### config.mk
export PLATFORM = ihp-sg13g2
export DESIGN_NAME = usd_apu_bridge
export DESIGN_NICKNAME = d
export VERILOG_FILES = /design/src/rtl/usd_apu_bridge.sv
export SDC_FILE = /design/constraint.sdc
export NUM_CORES = 1
export LEC_CHECK = 0
export BUFFER_PORTS_ARGS = -buffer_cell sg13g2_buf_2
export CAP_MARGIN = 20
export CORE_MARGIN = 20
export CORE_UTILIZATION = 40
export DETAILED_ROUTE_END_ITERATION = 8
export GPL_ROUTABILITY_DRIVEN = 0
export PLACE_DENSITY = 0.78
export SLEW_MARGIN = 10
export SYNTH_ARGS = -nofsm -noshare
export SYNTH_HDL_FRONTEND = slang
export SYNTH_SLANG_ARGS = --single-unit
### constraint.sdc
create_clock -name apuClk -period 2.4 [get_ports apuClk]
set_input_delay 0.48 -clock apuClk [delete_from_list [all_inputs] [get_ports apuClk]]
set_output_delay 0.48 -clock apuClk [all_outputs]
set_load 0.01 [all_outputs]
### src/rtl/usd_apu_bridge.sv
// usd_apu_bridge: turns APU block requests into SD CMD17/CMD24 command words,
// streams write payload into the write FIFO, collects the R1 result and
// streams read payload back from the read FIFO, with an abort timeout.
module usd_apu_bridge #(
    parameter int unsigned BLOCK_WORDS = 64,
    parameter int unsigned TIMEOUT_CYC = 1 << 20
) (
    input  logic        apuClk,
    input  logic        apuReset,
    // Block request
    input  logic        reqValid,
    output logic        reqReady,
    input  logic        reqWrite,
    input  logic [31:0] reqAddr,
    // Write payload
    input  logic        wrDataValid,
    output logic        wrDataReady,
    input  logic [63:0] wrData,
    // Read payload
    output logic        rdDataValid,
    output logic [63:0] rdData,
    // Completion
    output logic        doneValid,
    output logic [31:0] doneStatus,
    output logic        doneErr,
    // Command FIFO
    output logic [71:0] cmdFifoData,
    output logic        cmdFifoWrEn,
    input  logic        cmdFifoFull,
    // Write FIFO
    output logic [71:0] writeFifoData,
    output logic        writeFifoWrEn,
    input  logic        writeFifoFull,
    // Result FIFO (resultPending high means empty)
    input  logic [35:0] resultFifoData,
    output logic        resultFifoRdEn,
    input  logic        resultPending,
    // Read FIFO
    input  logic [71:0] readFifoData,
    output logic        readFifoRdEn,
    input  logic        readFifoEmpty
);

    localparam int unsigned CW = $clog2(BLOCK_WORDS) + 1;
    localparam int unsigned TW = $clog2(TIMEOUT_CYC + 1);

    localparam logic [CW-1:0] BEAT_LAST = CW'(BLOCK_WORDS - 1);
    localparam logic [CW-1:0] BEAT_ALL  = CW'(BLOCK_WORDS);
    localparam logic [TW-1:0] TMO_LAST  = TW'(TIMEOUT_CYC - 1);

    localparam logic [2:0] ST_IDLE    = 3'd0;
    localparam logic [2:0] ST_CMD     = 3'd1;
    localparam logic [2:0] ST_WDATA   = 3'd2;
    localparam logic [2:0] ST_WAITRES = 3'd3;
    localparam logic [2:0] ST_RESRD   = 3'd4;
    localparam logic [2:0] ST_RDATA   = 3'd5;
    localparam logic [2:0] ST_DONE    = 3'd6;

    logic [2:0]    state_q, state_d;
    logic          write_q;
    logic [31:0]   addr_q;
    logic [CW-1:0] wr_cnt_q;
    logic [CW-1:0] rd_cnt_q;
    logic          rd_pend_q;
    logic [TW-1:0] tmo_q;
    logic [31:0]   status_q;
    logic          err_q;

    logic tmo_hit;
    logic res_err;
    logic accept;

    // Upper FIFO bits carry nothing this bridge consumes.
    logic unused_bits;
    assign unused_bits = ^{resultFifoData[35:33], readFifoData[71:64]};

    assign accept  = (state_q == ST_IDLE) && reqValid;
    assign tmo_hit = ((state_q == ST_WAITRES) || (state_q == ST_RDATA)) && (tmo_q == TMO_LAST);
    // R1 error bits live in [31:19]; bit 32 is the controller's own error flag.
    assign res_err = resultFifoData[32] | (|resultFifoData[31:19]);

    // Read data is presented the cycle after each RdEn (non-FWFT FIFO).
    assign rdDataValid = rd_pend_q;
    assign rdData      = rd_pend_q ? readFifoData[63:0] : 64'h0;

    // Next-state decode and per-state FIFO strobes.
    always_comb begin
        state_d        = state_q;
        reqReady       = 1'b0;
        wrDataReady    = 1'b0;
        cmdFifoWrEn    = 1'b0;
        cmdFifoData    = 72'h0;
        writeFifoWrEn  = 1'b0;
        writeFifoData  = 72'h0;
        resultFifoRdEn = 1'b0;
        readFifoRdEn   = 1'b0;
        doneValid      = 1'b0;
        doneStatus     = 32'h0;
        doneErr        = 1'b0;
        case (state_q)
            ST_IDLE: begin
                reqReady = 1'b1;
                if (reqValid) state_d = ST_CMD;
            end
            ST_CMD: begin
                cmdFifoData = {8'h00, (write_q ? 6'd24 : 6'd17), 26'h0, addr_q};
                if (!cmdFifoFull) begin
                    cmdFifoWrEn = 1'b1;
                    state_d     = write_q ? ST_WDATA : ST_WAITRES;
                end
            end
            ST_WDATA: begin
                wrDataReady = ~writeFifoFull;
                if (wrDataValid && !writeFifoFull) begin
                    writeFifoWrEn = 1'b1;
                    writeFifoData = {8'h00, wrData};
                    if (wr_cnt_q == BEAT_LAST) state_d = ST_WAITRES;
                end
            end
            ST_WAITRES: begin
                if (tmo_hit) begin
                    state_d = ST_DONE;
                end else if (!resultPending) begin
                    resultFifoRdEn = 1'b1;
                    state_d        = ST_RESRD;
                end
            end
            ST_RESRD: begin
                state_d = (!write_q && !res_err) ? ST_RDATA : ST_DONE;
            end
            ST_RDATA: begin
                // Once all reads are issued the last beat is on rdData this cycle.
                if (tmo_hit || (rd_cnt_q == BEAT_ALL)) begin
                    state_d = ST_DONE;
                end else if (!readFifoEmpty) begin
                    readFifoRdEn = 1'b1;
                end
            end
            ST_DONE: begin
                doneValid  = 1'b1;
                doneStatus = status_q;
                doneErr    = err_q;
                state_d    = ST_IDLE;
            end
            default: state_d = ST_IDLE;
        endcase
    end

    // State register.
    always_ff @(posedge apuClk or posedge apuReset) begin
        if (apuReset) state_q <= ST_IDLE;
        else          state_q <= state_d;
    end

    // Request latch, beat counters and pending-read flag.
    always_ff @(posedge apuClk or posedge apuReset) begin
        if (apuReset) begin
            write_q   <= 1'b0;
            addr_q    <= 32'h0;
            wr_cnt_q  <= '0;
            rd_cnt_q  <= '0;
            rd_pend_q <= 1'b0;
        end else begin
            rd_pend_q <= readFifoRdEn;
            if (accept) begin
                write_q  <= reqWrite;
                addr_q   <= reqAddr;
                wr_cnt_q <= '0;
                rd_cnt_q <= '0;
            end else begin
                if (writeFifoWrEn) wr_cnt_q <= wr_cnt_q + CW'(1);
                if (readFifoRdEn)  rd_cnt_q <= rd_cnt_q + CW'(1);
            end
        end
    end

    // Timeout counter: restarts on WAITRES entry, runs through WAITRES and RDATA.
    always_ff @(posedge apuClk or posedge apuReset) begin
        if (apuReset) begin
            tmo_q <= '0;
        end else if ((state_d == ST_WAITRES) && (state_q != ST_WAITRES)) begin
            tmo_q <= '0;
        end else if ((state_q == ST_WAITRES) || (state_q == ST_RDATA)) begin
            tmo_q <= tmo_q + TW'(1);
        end
    end

    // Completion status: result capture, or all-ones on timeout.
    always_ff @(posedge apuClk or posedge apuReset) begin
        if (apuReset) begin
            status_q <= 32'h0;
            err_q    <= 1'b0;
        end else if (accept) begin
            status_q <= 32'h0;
            err_q    <= 1'b0;
        end else if (tmo_hit) begin
            status_q <= 32'hFFFF_FFFF;
            err_q    <= 1'b1;
        end else if (state_q == ST_RESRD) begin
            status_q <= resultFifoData[31:0];
            err_q    <= res_err;
        end
    end

endmodule

==> results.py, run 1 <==
metrics = {
    "worst_setup_path": {
        "critPathCapture": "readFifoRdEn",
        "r2r_setup_slack_ps": 520,
        "end_kind": "output port",
        "startpoint": "state_q[0]",
        "reg2reg_to": "status_q[7]",
        "critical_path_arrival_ps": 1650,
        "max_stage_delay_ps": 330,
        "setup.worst_path.start_class": "flip-flop",
        "cp_slowest_cell": "nor4_2",
        "crit_required_ps": 1920,
        "reg2reg_depth": 7,
        "crit_type": "reg2out",
        "r2r-start": "state_q[0]",
        "crit_chain": "nand4_1 -> nor4_2 -> nand2_2 -> and2_1 -> buf_2",
        "path_max_fanout": 8,
    },
    "finish": {
        "fin_util_pct": 58.2,
        "n_antenna_cell": 0,
        "area_delta_synth_final_pct": 41.2,
        "nets": 1387,
        "fin_area_um2": 15800,
        "fillers": 1483,
        "drive_above_1_share_pct": 37.2,
        "instances_no_fill": 1179,
    },
    "cts": {
        "cts_setup_buffers": 0,
        "clock_latency_ps": 290,
        "clkTransAtPathRegs_ps": 30,
        "cts_buffers": 17,
        "cts-resized-gates": 0,
        "h-tree-depth": 4,
        "cts_hold_buf": 0,
        "ctsLongestPathBuffers": 2,
        "clock_sinks": 105,
        "cts_tree": "built",
        "cts-root-buf": "buf_8",
    },
    "timing": {
        "setup_tns_ps": 0,
        "fin_crit_ps": 2130,
        "setup_slack_ps": 272,
        "slew_headroom_pct": 84.4,
        "worst_pin_slew_ps": 391,
        "fin_skew_ps": 4.79,
        "drv_slew": 0,
        "clock.fmax_mhz": 470,
        "rsz0062_at_grt": "no",
        "drv_fanout": 1,
        "min_period_over_period_pct": 88.7,
        "finalSetupViolCount": 0,
        "finalHoldViolations": 0,
    },
    "synth": {
        "seq_area_frac_synth_pct": 46.1,
        "netlist_instances": 721,
        "ys.flop_type": "dfrbpq_1",
        "yosysTopAreaCell": "dfrbpq_1",
        "ys_ff_latch": 105,
        "postSynthAreaPerCell_um2": 15.5,
        "synth_top_cell_area_share_pct": 46.1,
        "synth_area_leaders": "dfrbpq_1 46%, and2_1 17%, mux2_1 5.7%",
        "synth_area_um2": 11200,
        "synth_cell_types": 31,
        "yosys_warnings": 1,
    },
    "flow_run": {
        "maxCapViolations": 0,
    },
    "floorplanning": {
        "start_util_pct": 41.2,
        "die_area_um2": 42900,
        "dieWidth_um": 207,
        "fp-row-count": 43,
        "ios": 462,
        "n_tap_cell": 0,
        "coreArea_um2": 27100,
        "die_h_um": 207,
    },
    "hold_path": {
        "whs_path_depth": 2,
        "hold_path.class": "reg2reg",
    },
    "grt": {
        "grt_use_total_pct": 10.3,
        "antenna_found_initial": 0,
        "grt_pass1_vias": 6045,
        "grt_max_degree": 17,
        "gr-total-overflow": 0,
        "grt_pass1_wl_um": 48400,
    },
    "detailed_routing": {
        "drtIter0Drc": 210,
        "vias_per_cell": 5.14,
        "drt-pass1-iter-count": 4,
        "vias": 6062,
        "wl_um": 35400,
        "ant_nets": 0,
        "metal4WireLength_um": 983,
        "wire_per_inst_um": 30.0,
        "drc": 0,
        "routedLengthmetal2_um": 17000,
        "dr_wl_metal3_um": 17200,
    },
    "placement": {
        "place_inst": 1155,
        "dp_slack_ps": 402,
        "port_buffers": 405,
        "hpwl_um": 31100,
        "placed_area_um2": 15000,
    },
    "outcome": {
        "violations": "fanout limit",
        "status": "complete, but fails checks",
    },
    "power_and_ir_drop": {
        "p_leak_nw": 822,
        "power_density_nw_per_um2": 421,
        "ir_drop_mv": 5.90,
    },
}
## stage by stage
stage | total power [W] | hold WS, ps
4_1_cts | 0.00668 | 311
2_1_floorplan | 0.00450 | 279
6_report | 0.00664 | 308
5_1_grt | 0.00695 | 326
3_5_place_dp | 0.00516 | 304
3_3_place_gp | 0.00512 | 290
## registers in the layout, indices dropped and copies added, names as in the netlist
register,flops
status_q,32
rd_cnt_q,7
rdDataValid,1
write_q,1
addr_q,32
err_q,1
wr_cnt_q,7
tmo_q,21
state_q,3
## cell families (layout without fill, tap and decap cells)
| family | Yosys count | count (layout) | share of synthesized area [%] |
|---|---|---|---|
| mux | 35 | 35 | 5.69 |
| other cells | 1 | 45 | 0.0651 |
| compound gates | 83 | 83 | 6.78 |
| buf+inv | 104 | 518 | 7.51 |
| simple gates | 363 | 363 | 29.9 |
| flops | 105 | 105 | 46.1 |
| xor+xnor | 30 | 30 | 3.90 |
## cell type report
cell class	instances	area, um2	area share [%]
Multi-Input combinational cell	511	5170	32.8
Sequential cell	105	5140	32.7
Timing Repair Buffer	487	4290	27.2
Clock buffer	17	749	4.76
Tie cell	45	327	2.07
Inverter	7	39.9	0.253
Clock inverter	7	38.1	0.242
## cell usage after synthesis (2+ instances only)
cell type	number
and2_1	204
dfrbpq_1	105
buf_1	86
a21oi_1	42
nor2_1	39
o21ai_1	39
mux2_1	35
nand2b_1	35
nand3_1	15
xnor2_1	15
xor2_1	15
nand2_1	13
nand4_1	13
inv_1	7
nor2b_1	7
buf_4	6
nor3_1	6
or2_1	6
or3_1	6
nand3b_1	5
nor4_1	4
nor4_2	4
buf_8	3
a22oi_1	2
and3_1	2
buf_2	2
## report_power, final
group / internal (W) / switching [W]
clock network: 0.00101 / 0.000486
registers: 0.00317 / 0.000238
logic: 0.000894 / 0.000848
total: 0.00506 / 0.00157
## worst min path at each step
| stage | from | to |
|---|---|---|
| floorplan | tmo_q[20] | tmo_q[20] |
| global placement | tmo_q[20] | tmo_q[20] |
| detailed placement | tmo_q[20] | tmo_q[20] |
| CTS | tmo_q[20] | tmo_q[20] |
| global route | addr_q[0] | addr_q[0] |
| finish | tmo_q[20] | tmo_q[20] |
## layer usage
metal	up-vias	GRT usage, %	share of wire [%]
Metal1	3246	-	-
Metal2	2690	24.2	48
Metal3	118	17.0	49
Metal4	8	0.586	2.8
Metal5	-	0.222	0.52
## worst max-delay path: cells and delay by family (launching register included)
kind | cells | cell delay, ps
buffers and inverters | 1 | 100
flip-flops | 1 | 260
AND/OR/NAND/NOR | 4 | 1000
## layout by cell type (no fill, tap or decap), drive strengths merged
| cell | synthesis | routed |
|---|---|---|
| buf | 97 | 504 |
| and2 | 204 | 204 |
| dfrbpq | 105 | 105 |
| tielo | 1 | 45 |
| a21oi | 42 | 42 |
| nor2 | 40 | 40 |
| o21ai | 39 | 39 |
| nand2b | 35 | 35 |
| mux2 | 35 | 35 |
| nand3 | 15 | 15 |
| xnor2 | 15 | 15 |
| xor2 | 15 | 15 |
| nand2 | 14 | 14 |
| inv | 7 | 14 |
| nand4 | 13 | 13 |
| nor2b | 8 | 8 |
| nor4 | 8 | 8 |
| nor3 | 6 | 6 |
| or2 | 6 | 6 |
| or3 | 6 | 6 |
| nand3b | 5 | 5 |
| a22oi | 2 | 2 |
| and3 | 2 | 2 |
| and4 | 1 | 1 |
Note: power is estimated with default switching activity, not from simulation.
==> inputs of run 2 (changes only) <==
--- a/config.mk
+++ b/config.mk
@@ -7,11 +7,13 @@
 export LEC_CHECK = 0
 export BUFFER_PORTS_ARGS = -buffer_cell sg13g2_buf_2
 export CAP_MARGIN = 20
+export CELL_PAD_IN_SITES_DETAIL_PLACEMENT = 1
+export CELL_PAD_IN_SITES_GLOBAL_PLACEMENT = 1
 export CORE_MARGIN = 20
-export CORE_UTILIZATION = 40
+export CORE_UTILIZATION = 29
 export DETAILED_ROUTE_END_ITERATION = 8
 export GPL_ROUTABILITY_DRIVEN = 0
-export PLACE_DENSITY = 0.78
+export PLACE_DENSITY_LB_ADDON = 0.1
 export SLEW_MARGIN = 10
 export SYNTH_ARGS = -nofsm -noshare
 export SYNTH_HDL_FRONTEND = slang
==> run 2 against run 1 <==
  * Highest routed layer is now Metal4
  * The flow still finishes with violations (fanout limit)
  * Combinational power about the same
  * Critical path type unchanged
  * Non-clock buffer count up 3
  * Power up 0.63%
  * Critical endpoint is now writeFifoData[9]
==> results.py, run 2 (synthesized netlist as in run 1, its figures left out) <==
metrics = {
    "outcome": {
        "status": "complete, but fails checks",
        "violations": "fanout limit",
    },
    "power_and_ir_drop": {
        "seqPwrFrac_pct": 50.6,
        "p_int_w": 0.00507,
        "switching_share_pct": 24.1,
        "clkPwrFrac_pct": 22.8,
        "p_leak_nw": 1370,
        "ir_drop_mv": 7.85,
        "power_density_nw_per_um2": 424,
        "p_switching_w": 0.00161,
        "comb_power_share_pct": 26.6,
    },
    "worst_setup_path": {
        "crit_type": "reg2out",
        "path_common_cell": "buf_1",
        "end_kind": "output port",
        "max_stage_delay_ps": 210,
        "reg2reg_to": "state_q[0]",
        "r2r_setup_slack_ps": 610,
        "setup.worst_path.start_class": "flip-flop",
        "reg2reg_depth": 7,
        "crit_required_ps": 1920,
        "critical_path_arrival_ps": 1700,
        "crit_chain": "buf_1 -> or2_1 -> nor3_1 -> buf_2 -> buf_1 -> buf_1 -> and2_1 -> buf_2",
        "r2r-start": "state_q[0]",
        "cp_slowest_cell": "dfrbpq_1",
        "path_max_fanout": 8,
    },
    "detailed_routing": {
        "drc": 0,
        "wl_um": 39500,
        "drt-pass1-iter-count": 4,
        "routedLengthmetal2_um": 20100,
        "drtIter0Drc": 233,
        "dr_wl_metal3_um": 19100,
        "ant_nets": 0,
        "metal4WireLength_um": 346,
        "vias": 6097,
        "vias_per_cell": 5.16,
        "wire_per_inst_um": 33.4,
    },
    "placement": {
        "dp_slack_ps": 336,
        "port_buffers": 405,
        "placed_area_um2": 15000,
        "hpwl_um": 34500,
    },
    "finish": {
        "final_cell_mix": "408 x buf_2, 204 x and2_1, 105 x dfrbpq_1",
        "fin_util_pct": 41.7,
        "drive_above_1_share_pct": 36.6,
        "n_antenna_cell": 0,
        "biggestRegsByFlops": "addr_q (32), status_q (32), tmo_q (21)",
        "area_delta_synth_final_pct": 41.3,
        "fin_area_um2": 15800,
        "nets": 1390,
        "layout_commonest_cell": "buf_2",
    },
    "hold_path": {
        "hold_path.class": "reg2reg",
        "whs_path_depth": 2,
        "holdPathEnd": "tmo_q[20]",
        "worstHoldStart": "tmo_q[20]",
    },
    "grt": {
        "grt_use_total_pct": 8.90,
        "grt_pass1_vias": 6568,
        "grt_pass1_wl_um": 54200,
        "grt_max_degree": 17,
        "antenna_found_initial": 0,
        "gr-total-overflow": 0,
    },
    "timing": {
        "finalHoldViolations": 0,
        "fin_skew_ps": 4.58,
        "min_period_over_period_pct": 90.9,
        "drv_slew": 0,
        "drv_fanout": 1,
        "rsz0062_at_grt": "no",
        "clock.fmax_mhz": 459,
        "finalSetupViolCount": 0,
        "fin_crit_ps": 2180,
        "setup_slack_ps": 219,
        "setup_tns_ps": 0,
        "worst_pin_slew_ps": 356,
        "hold_ws_ps": 308,
        "slew_headroom_pct": 85.8,
    },
    "cts": {
        "cts-resized-gates": 0,
        "cts-root-buf": "buf_8",
        "cts_setup_buffers": 0,
        "clkTransAtPathRegs_ps": 30,
        "cts_hold_buf": 0,
        "ctsLongestPathBuffers": 2,
        "clock_latency_ps": 300,
        "clock_sinks": 105,
        "cts_buffers": 17,
        "cts_tree": "built",
        "h-tree-depth": 4,
    },
    "floorplanning": {
        "die_area_um2": 55800,
        "coreArea_um2": 37800,
        "die_h_um": 236,
        "dieWidth_um": 236,
        "n_tap_cell": 0,
        "fp-row-count": 51,
        "start_util_pct": 29.6,
        "ios": 462,
    },
    "flow_run": {
        "maxCapViolations": 0,
    },
}
[run 2: layout make-up]
type                            count  area (um2)
Fill cell                        2773       22000
Timing Repair Buffer              490        4300
Inverter                            7        39.9
Multi-Input combinational cell    511        5170
Clock buffer                       17         749
Sequential cell                   105        5140
Clock inverter                      7        38.1
Tie cell                           45         327
[run 2: routing by layer]
metal / vias up / share of wire [%] / GRT usage [%]
Metal1: 3249 / - / -
Metal2: 2806 / 51 / 21.1
Metal3: 42 / 48 / 15.1
Metal4: 0 / 0.88 / 0
Metal5: - / 0 / 0
[run 2: metrics by stage]
| step | cells | total power, W |
|---|---|---|
| 2_1_floorplan | 765 | 0.00450 |
| 3_3_place_gp | 1158 | 0.00517 |
| 3_5_place_dp | 1158 | 0.00520 |
| 4_1_cts | 1182 | 0.00675 |
| 5_1_grt | 1182 | 0.00704 |
| 6_report | 1182 | 0.00668 |
[run 2: worst max path at each step]
stage	slack, ps	start	to	cells past startpoint
3_5_place_dp	340	writeFifoFull	writeFifoData[9]	8
5_1_grt	60	state_q[0]	writeFifoData[9]	8
4_1_cts	170	state_q[0]	writeFifoData[9]	8
2_1_floorplan	750	writeFifoFull	writeFifoData[14]	5
6_report	220	state_q[0]	writeFifoData[9]	8
3_3_place_gp	380	writeFifoFull	writeFifoData[9]	8
[run 2: power groups by stage]
stage | registers [W] | logic, W | clock network, W
detailed placement | 0.00340 | 0.00180 | 0
global route | 0.00344 | 0.00198 | 0.00162
CTS | 0.00339 | 0.00180 | 0.00155
finish | 0.00338 | 0.00177 | 0.00152
global placement | 0.00340 | 0.00177 | 0
floorplan | 0.00332 | 0.00119 | 0
[run 2: worst max-delay path: cells and delay by family (launching register included)]
family	cells	cell delay (ps)
buffers and inverters	5	720
and+or+nand+nor	3	490
DFF	1	210
